$ cat src/rtl/btpipe_pkg.sv
// btpipe_pkg
// Shared definitions for the block-throttled pipe input buffer.
// Holds the default geometry constants and the encoding of the block
// framing FSM, so that the buffer and any neighbour logic agree on them.
package btpipe_pkg;

    // Default geometry: 16-bit words, 256-word buffer, 64-word host blocks.
    // The buffer depth must be a power of two and hold at least two blocks.
    localparam int DEFAULT_WIDTH     = 16;
    localparam int DEFAULT_DEPTH     = 256;
    localparam int DEFAULT_BLOCK_LEN = 64;

    // Block framing state: IDLE waits for a block strobe, RECV counts the
    // words of the block currently being transferred by the host.
    typedef enum logic [0:0] {
        BLK_IDLE = 1'b0,
        BLK_RECV = 1'b1
    } block_state_e;

endpackage

$ cat src/rtl/sdp_ram.sv
// sdp_ram
// Simple dual-port storage array: one write port, one read port with a
// registered read, both on the same clock. The array itself has no reset;
// its contents are only meaningful once written.
//
// Ports:
//   clock    sole clock
//   wr_en    write strobe
//   wr_addr  write address
//   wr_data  write data
//   rd_en    read strobe; rd_data updates only on edges where it is high
//   rd_addr  read address
//   rd_data  registered read data, held while rd_en is low
module sdp_ram #(
    parameter int WIDTH = 16,
    parameter int DEPTH = 256
) (
    input  logic                     clock,
    input  logic                     wr_en,
    input  logic [$clog2(DEPTH)-1:0] wr_addr,
    input  logic [WIDTH-1:0]         wr_data,
    input  logic                     rd_en,
    input  logic [$clog2(DEPTH)-1:0] rd_addr,
    output logic [WIDTH-1:0]         rd_data
);

    logic [WIDTH-1:0] mem [DEPTH];

    // Write port.
    always_ff @(posedge clock) begin
        if (wr_en) begin
            mem[wr_addr] <= wr_data;
        end
    end

    // Read port. Holding rd_data while rd_en is low lets the owner use this
    // register directly as a stall-stable output stage.
    always_ff @(posedge clock) begin
        if (rd_en) begin
            rd_data <= mem[rd_addr];
        end
    end

endmodule

$ cat src/rtl/btpipe_in_buffer.sv
// btpipe_in_buffer
// Input buffer for a block-throttled host pipe. The host writes words in
// blocks of BLOCK_LEN, each announced by a one-cycle block strobe, and only
// starts a block while ep_ready says a whole block fits. Words are handed to
// the consumer first-word-fall-through with a valid/ready handshake.
//
// Ports:
//   clock           sole clock
//   reset           asynchronous active-high reset
//   clear           synchronous flush of buffer, flags and block FSM
//   ep_write        host write strobe, one word per cycle
//   ep_blockstrobe  one-cycle pulse ahead of each host block
//   ep_datain       host write data
//   ep_ready        registered: room for at least one full block
//   data_out        head word to the consumer (zero while data_valid is low)
//   data_valid      data_out holds a valid word
//   data_ready      consumer takes the head word when data_valid is high
//   fill_level      words held, including the head word
//   overflow        sticky: a host write was dropped because the buffer was full
//   short_block     sticky: a block was cut short by the next block strobe
module btpipe_in_buffer
    import btpipe_pkg::*;
#(
    parameter int WIDTH     = DEFAULT_WIDTH,
    parameter int DEPTH     = DEFAULT_DEPTH,
    parameter int BLOCK_LEN = DEFAULT_BLOCK_LEN
) (
    input  logic                   clock,
    input  logic                   reset,
    input  logic                   clear,
    input  logic                   ep_write,
    input  logic                   ep_blockstrobe,
    input  logic [WIDTH-1:0]       ep_datain,
    output logic                   ep_ready,
    output logic [WIDTH-1:0]       data_out,
    output logic                   data_valid,
    input  logic                   data_ready,
    output logic [$clog2(DEPTH):0] fill_level,
    output logic                   overflow,
    output logic                   short_block
);

    localparam int AW = $clog2(DEPTH);
    localparam int FW = AW + 1;
    localparam int CW = $clog2(BLOCK_LEN + 1);

    localparam logic [FW-1:0] DEPTH_F = FW'(DEPTH);
    localparam logic [FW-1:0] BLOCK_F = FW'(BLOCK_LEN);
    localparam logic [CW-1:0] BLOCK_C = CW'(BLOCK_LEN);

    logic [AW-1:0]    wr_ptr;
    logic [AW-1:0]    rd_ptr;
    logic [FW-1:0]    fill_next;
    logic [WIDTH-1:0] ram_rd_data;
    logic             full;
    logic             push;
    logic             pop;
    logic             ram_has_word;
    logic             rd_en;

    block_state_e     blk_state;
    logic [CW-1:0]    blk_count;

    // The RAM read register doubles as the head register. A word written on
    // one edge becomes readable in the array on the next, so it reaches
    // data_out one edge after it was written. Words still in the array are
    // fill_level minus the head word. Fullness is judged on the registered
    // level, so a write into a full buffer is dropped even when the consumer
    // pops on the same edge.
    always_comb begin
        full         = (fill_level == DEPTH_F);
        push         = ep_write && !full && !clear;
        pop          = data_valid && data_ready;
        ram_has_word = ((fill_level - FW'(data_valid)) != '0);
        rd_en        = ram_has_word && (!data_valid || data_ready) && !clear;
        fill_next    = fill_level + FW'(push) - FW'(pop);
    end

    sdp_ram #(
        .WIDTH (WIDTH),
        .DEPTH (DEPTH)
    ) u_ram (
        .clock   (clock),
        .wr_en   (push),
        .wr_addr (wr_ptr),
        .wr_data (ep_datain),
        .rd_en   (rd_en),
        .rd_addr (rd_ptr),
        .rd_data (ram_rd_data)
    );

    // The array output is not reset, so it is masked until a word is valid;
    // this also makes data_out read zero during and right after reset.
    assign data_out = data_valid ? ram_rd_data : '0;

    // Pointers, fill level, head-valid flag, overflow and ep_ready. Both
    // pointers are AW bits wide so they wrap modulo DEPTH on their own.
    // ep_ready reflects the level after this edge's push and pop.
    always_ff @(posedge clock or posedge reset) begin
        if (reset) begin
            wr_ptr     <= '0;
            rd_ptr     <= '0;
            fill_level <= '0;
            data_valid <= 1'b0;
            overflow   <= 1'b0;
            ep_ready   <= 1'b0;
        end else if (clear) begin
            wr_ptr     <= '0;
            rd_ptr     <= '0;
            fill_level <= '0;
            data_valid <= 1'b0;
            overflow   <= 1'b0;
            // An empty buffer always has room for a block.
            ep_ready   <= 1'b1;
        end else begin
            if (push) begin
                wr_ptr <= wr_ptr + AW'(1);
            end
            if (rd_en) begin
                rd_ptr <= rd_ptr + AW'(1);
            end
            fill_level <= fill_next;
            if (rd_en) begin
                data_valid <= 1'b1;
            end else if (pop) begin
                data_valid <= 1'b0;
            end
            if (ep_write && full) begin
                overflow <= 1'b1;
            end
            ep_ready <= ((DEPTH_F - fill_next) >= BLOCK_F);
        end
    end

    // Block framing FSM. A strobe opens a block with a cleared count; every
    // host write cycle inside the block counts, dropped or not. A strobe that
    // arrives before the count reaches BLOCK_LEN flags a short block and
    // opens the next one. The count saturates at BLOCK_LEN on block end.
    // Writes seen in IDLE are stored but not framed.
    always_ff @(posedge clock or posedge reset) begin
        if (reset) begin
            blk_state   <= BLK_IDLE;
            blk_count   <= '0;
            short_block <= 1'b0;
        end else if (clear) begin
            blk_state   <= BLK_IDLE;
            blk_count   <= '0;
            short_block <= 1'b0;
        end else begin
            unique case (blk_state)
                BLK_IDLE: begin
                    if (ep_blockstrobe) begin
                        blk_state <= BLK_RECV;
                        blk_count <= '0;
                    end
                end
                BLK_RECV: begin
                    if (ep_blockstrobe) begin
                        if (blk_count < BLOCK_C) begin
                            short_block <= 1'b1;
                        end
                        blk_count <= '0;
                    end else if (ep_write) begin
                        if (blk_count >= BLOCK_C - CW'(1)) begin
                            blk_count <= BLOCK_C;
                            blk_state <= BLK_IDLE;
                        end else begin
                            blk_count <= blk_count + CW'(1);
                        end
                    end
                end
                default: begin
                    blk_state <= BLK_IDLE;
                    blk_count <= '0;
                end
            endcase
        end
    end

endmodule

$ cat config.mk
export PLATFORM = asap7
export DESIGN_NAME = btpipe_in_buffer
export DESIGN_NICKNAME = d
export VERILOG_FILES = /design/src/rtl/btpipe_pkg.sv /design/src/rtl/sdp_ram.sv /design/src/rtl/btpipe_in_buffer.sv
export SDC_FILE = /design/constraint.sdc
export NUM_CORES = 2
export LEC_CHECK = 0
export BUFFER_PORTS_ARGS = -buffer_cell BUFx2_ASAP7_75t_R
export CORE_MARGIN = 1
export CORE_UTILIZATION = 47
export CORNER = WC
export DETAILED_ROUTE_END_ITERATION = 7
export GPL_TIMING_DRIVEN = 0
export PLACE_DENSITY = 0.69
export SKIP_LAST_GASP = 1
export SYNTH_ARGS = -nofsm -noshare
export SYNTH_HDL_FRONTEND = slang
export SYNTH_SLANG_ARGS = --single-unit
$ cat constraint.sdc
# times in ps, capacitances in fF
create_clock -name clock -period 920 [get_ports clock]
set_input_delay 46 -clock clock [delete_from_list [all_inputs] [get_ports clock]]
set_output_delay 46 -clock clock [all_outputs]
set_load 2 [all_outputs]
; ---- After elaboration in Yosys (flattened, before gate mapping)
; Memory sizes are Yosys's and may differ from the RTL's. A register that Yosys moved wholly into a read port is not among the register bits.
; Index checks and enable logic that the tools add are counted.
; W data, S select, Z words.
[op_classes]
muxes = 30
add_sub_neg = 7
n_div = 0
magnitude_cmp = 3
multipliers = 0
n_eq_ne = 3
n_reduce_logical = 20
n_bitwise = 1
shifts = 0
[ops]
columns = operator, n
row1 = $mux W7, 5
row2 = $mux W8, 4
row3 = $sub A9 B1 Y9, 2
row4 = $mux W1, 17
row5 = $add A8 B1 Y8 const B, 2
row6 = $mux W16, 1
row7 = $pmux W7 S2, 1
row8 = $reduce_bool A2 Y1, 6
row9 = $add A9 B1 Y9, 1
row10 = $eq A9 B9 Y1 const B, 1
row11 = $ge A9 B7 Y1 const B, 1
row12 = $mux W9, 1
row13 = $reduce_bool A9 Y1, 1
row14 = $sub A9 B9 Y9 const A, 1
row15 = $add A7 B1 Y7 const B, 1
row16 = $ge A7 B6 Y1 const B, 1
row17 = $lt A7 B7 Y1 const B, 1
row18 = $logic_and A1 B1 Y1, 6
row19 = $ne A4 B4 Y1 const B, 1
row20 = $logic_not A1 Y1, 3
row21 = $ne A3 B3 Y1 const B, 1
row22 = $reduce_and A3 Y1, 1
row23 = $reduce_bool A3 Y1, 1
row24 = $pmux W1 S2, 1
row25 = 3 further kinds, 3
[totals]
latchBits = 0
in_bits = 22
ramBits = 4096
register_bits = 37
rom_bits = 0
memories = 1
wordCells = 74
[memory_table]
columns = memory, depth, width, read_ports, rd_ports_with_merged_regs, wr, line_no
row1 = u_ram.mem, 256, 16, 1, 1, 1, sdp_ram.sv:27  ; logic [WIDTH-1:0] mem [DEPTH];

; ---- Longest topological paths before layout
[logic_depth]
depth_word = 9
ltp_mapped = 15

; ---- Hierarchy
; From an unflattened synthesis, not the netlist that was laid out.
[unflattened]
hier_cells = 21408
area_unflattened_um2 = 2781.529
[modules_own_cells]
columns = module, seq_area_each_um2, area_per_inst_um2, cells_per_inst, n_inst
row1 = sdp_ram, 1199.059, 2746.143, 21142, 1
row2 = btpipe_in_buffer, 14.026, 35.386, 266, 1

; ---- Least setup slack after synthesis
; No wires, ideal clock.
[synth_path]
path_type = register -> register
start = register fill_level[5]
end = register ep_ready
stages_incl_launch_ff = 15
n_path_buf = 0
synth_period_minus_slack_ps = 735.6
arrival_time_ps = 723.7
slack_ps = 184.4
cell_sequence = DFFASRHQNx1 AND4x1 AND4x2 NOR2x2 XNOR2x2 OR2x2 FAx1 INVx1 AND2x2 OAI21x1 OA21x2 AO21x1 XNOR2x2 OR5x1 OA21x2
[synth_between]
elab_chain_cells = 9
[synth_lines]
columns = item, line_no
row1 = start: declaration, btpipe_in_buffer.sv:38  ; output logic [$clog2(DEPTH):0] fill_level,
row2 = start signal: assignment, btpipe_in_buffer.sv:122  ; fill_level <= fill_next;
row3 = $eq A9 B9 Y1, btpipe_in_buffer.sv:71  ; full = (fill_level == DEPTH_F);
row4 = $logic_not A1 Y1, btpipe_in_buffer.sv:72  ; push = ep_write && !full && !clear;
row5 = $logic_and A1 B1 Y1 (2 in a row), btpipe_in_buffer.sv:72
row6 = $add A9 B1 Y9 (*), btpipe_in_buffer.sv:76  ; fill_next = fill_level + FW'(push) - FW'(pop);
row7 = $sub A9 B1 Y9 (*), btpipe_in_buffer.sv:76
row8 = $sub A9 B9 Y9 (*), btpipe_in_buffer.sv:131  ; ep_ready <= ((DEPTH_F - fill_next) >= BLOCK_F);
row9 = $ge A9 B7 Y1 (*), btpipe_in_buffer.sv:131
row10 = $mux W1 (*), btpipe_in_buffer.sv:107  ; end else if (clear) begin
row11 = end signal: assignment, btpipe_in_buffer.sv:131
row12 = end: declaration, btpipe_in_buffer.sv:34  ; output logic ep_ready,
; Every way passes the cells marked *; elsewhere a longest branch is shown, timed or not.
; A chain may end at the register's enable or synchronous reset.

==> results.yml <==
run_status:
  outcome: "finished, violations left"
  violations: "slew limit, setup timing"
yosys:
  yosysUniqueCellTypes: 51
  post-synth-top-area-cell: "DFFHQNx1"
  synth.avg_cell_area_sq_um: 0.1358
  syn_inst: 20220
  ys_seq_area_share_pct: 44.18
  syn_area_sq_um: 2746
  synth-warning-count: 1
  synth-seq-cells: 4149
  yosys-top-cells-area: "DFFHQNx1 (44%), OA21x2 (12%), NAND2x1 (11%)"
  synth_ff_type: "DFFHQNx1"
  synth_top_area_share_pct: 43.67
  async_flop_share_pct: 0.8918
setup_path:
  cp_max_fo: 10
  endpoint_kind: "flop"
  critical_path_required_ps: 1089
  worstPathArrival_ps: 1158
  crit_type: "reg -> reg"
  cp-start-kind: "flop"
finish:
  layout.cells.most_common_list: "DFFHQNx1 (4112), NAND2x1 (3347), OA21x2 (3333)"
  nets: 20680
  n_fill_cell: 28360
  drive_gt1_share_pct: 37.15
  final_common_cell: "DFFHQNx1"
  postLayoutCoreUtil_pct: 50.32
  syn_to_final_growth_pct: 6.549
  num_antenna_cells: 0
timing:
  hold_viol_final: 0
  tightest_slew_ps: 334.0
  finalClockSkew_ps: 29.77
  slew_violations: 13
  setup_ws_ps: -69.70
  fin_crit_ps: 989.7
  setup-violations-final: 16
  slew_headroom_pct: -4.378
  max_freq_ghz: 1.010
  fin_crit_sh_pct: 107.6
  rsz0062_at_grt: "no"
clock_tree:
  path_clk_slew_ps: 28
  clk_path_buf_depth: 4
  root_buffer: "BUFx16f"
  cts_tree: "done"
  clock_latency_ps: 205
  cts_made_buffers: 227
  cts-htree-levels: 4
  clock_sinks: 4149
detailed_routing:
  first_pass_iters: 8
  wl_m3_microns: 52450
  wirelength_microns: 119500
  m4WireLength_microns: 25030
  drc_errors: 0
  drt_iter0_drc: 6643
  vias: 226800
  viasPerCell: 10.39
  drtAntennaViolNets: 0
  wire_per_inst_microns: 5.474
  drt-m2-wl_microns: 33910
floorplan:
  die_x_microns: 78.43
  pin_count: 51
  initial_core_util_pct: 47.23
  core_area_sq_um: 5814
  die-area_sq_um: 6152
  die_h_microns: 78.43
  core.rowCount: 282
power_and_ir_drop:
  p_total_mw: 11.43
  ir_drop_mv: 2.640
  p_leak_nw: 42540
  powerDensity_nw_per_um2: 3907
place:
  port_buffers: 33
  pre_cts_slack_ps: -34.88
  place_congestion: 0.7902
  dp_hpwl_microns: 90100
grt:
  gr-usage-all-layers_pct: 22.10
  grt_pass1_wl_microns: 150700
  grt_pass1_vias: 171800
  grt_overflow_total: 0
  grt_max_degree: 25
run:
  maxCapViolCount: 0
worst_hold_path:
  hold_path.class: "in -> reg"
==> worst paths after layout <==
kind                                   start           endpoint  slack [ps]  cells after the start
max                                rd_ptr[3]   u_ram.rd_data[2]         -70                     11
min                             ep_datain[7]   u_ram.mem[24][7]          33                      3
max reg2reg                        rd_ptr[3]   u_ram.rd_data[2]         -70                     11
min reg2reg                u_ram.mem[115][4]  u_ram.mem[115][4]          77                      1
max in group asynchronous              reset          rd_ptr[0]         737                     11
min in group asynchronous              reset      fill_level[0]          45                      9
==> where the power goes <==
group / internal (mW) / switching, mW / total (mW)
clock: 2.33 / 1.60 / 3.93
combinational: 0.889 / 2.26 / 3.17
sequential: 4.27 / 0.0440 / 4.33
==> synthesized netlist by cell type, types with 113 or more instances <==
library cell and n:
DFFHQNx1 4112, NAND2x1 3348, OA21x2 3333, AO21x1 2491, BUFx2 1845, NOR2x1 920, AND2x2 778, AO221x1 578
AND3x1 475, OA211x2 320, BUFx3 293, OR2x2 240, OR3x1 190, AO32x1 177, AO22x1 174, AND4x1 113
==> registers in the layout (all words and copies together) (netlist names) <==
register / cells
u_ram.mem: 4096
u_ram.rd_data: 16
fill_level: 9
rd_ptr: 8
wr_ptr: 8
blk_count: 7
blk_state: 1
data_valid: 1
ep_ready: 1
overflow: 1
short_block: 1
==> worst max-delay path, stage by stage, from the launching register on <==
cell,delay (ps)
DFFASRHQNx1,81
BUFx2,70
BUFx4f,86
BUFx3,105
BUFx2,124
BUFx3,97
AOI221x1,73
OA221x2,75
AOI21x1,64
AO221x1,67
AND3x1,40
AOI221x1,20
==> routing by layer <==
layer  up-vias  part of all wire, %  GRT usage (%)
M2      125700                   28          44.23
M3       25920                   44          41.74
M7           -                0.016              0
M6          22                 0.74         0.6723
M5         602                  6.1          7.700
M1       70570                    -              -
M4        4026                   21          15.30
==> kinds of logic (layout without fill, tap and decap cells) <==
group,count (synthesis),count (layout),share of synthesized area (%)
buffers and inverters,2258,2853,6.091
other,1,37,0.001593
xor gates and xnor gates,19,19,0.1110
DFF,4149,4149,44.18
AOI/OAI and AO/OA,7536,7536,29.36
adders and majority gates,1,1,0.007434
and+or+nand+nor,6252,6252,20.25
==> cell type report <==
cell class | instances | area [sq um] | area share, %
sequential | 4149 | 1213 | 41.46
timing repair buffer | 180 | 18.75 | 0.6409
multi-input combinational | 13810 | 1366 | 46.67
clock inverter | 59 | 9.419 | 0.3219
tap | 990 | 28.87 | 0.9867
inverter | 102 | 4.564 | 0.1560
tie | 37 | 1.618 | 0.05532
clock buffer | 359 | 120.8 | 4.127
buffer | 2153 | 163.1 | 5.574
==> per-stage QoR <==
stage | setup TNS, ps | instances | hold slack [ps] | instance area, sq um
global route | 0 | 21840 | 17.19 | 2926
global placement | -1101 | 21280 | 75.84 | 2779
floorplan | 0 | 20250 | 54.51 | 2747
CTS | 0 | 21840 | 0.8846 | 2926
finish | -592.0 | 21840 | 33.17 | 2926
detailed placement | -320.7 | 21310 | 58.21 | 2787
==> what timing repair did <==
action	4_1_cts	5_1_grt
hold buffers	113	0
pin swaps	0	0
setup endpoints to repair	16	16
gates resized for setup	21	16
hold endpoints to repair	680	0
setup buffers	0	0
No activity file was read; power rests on OpenSTA's default activity.
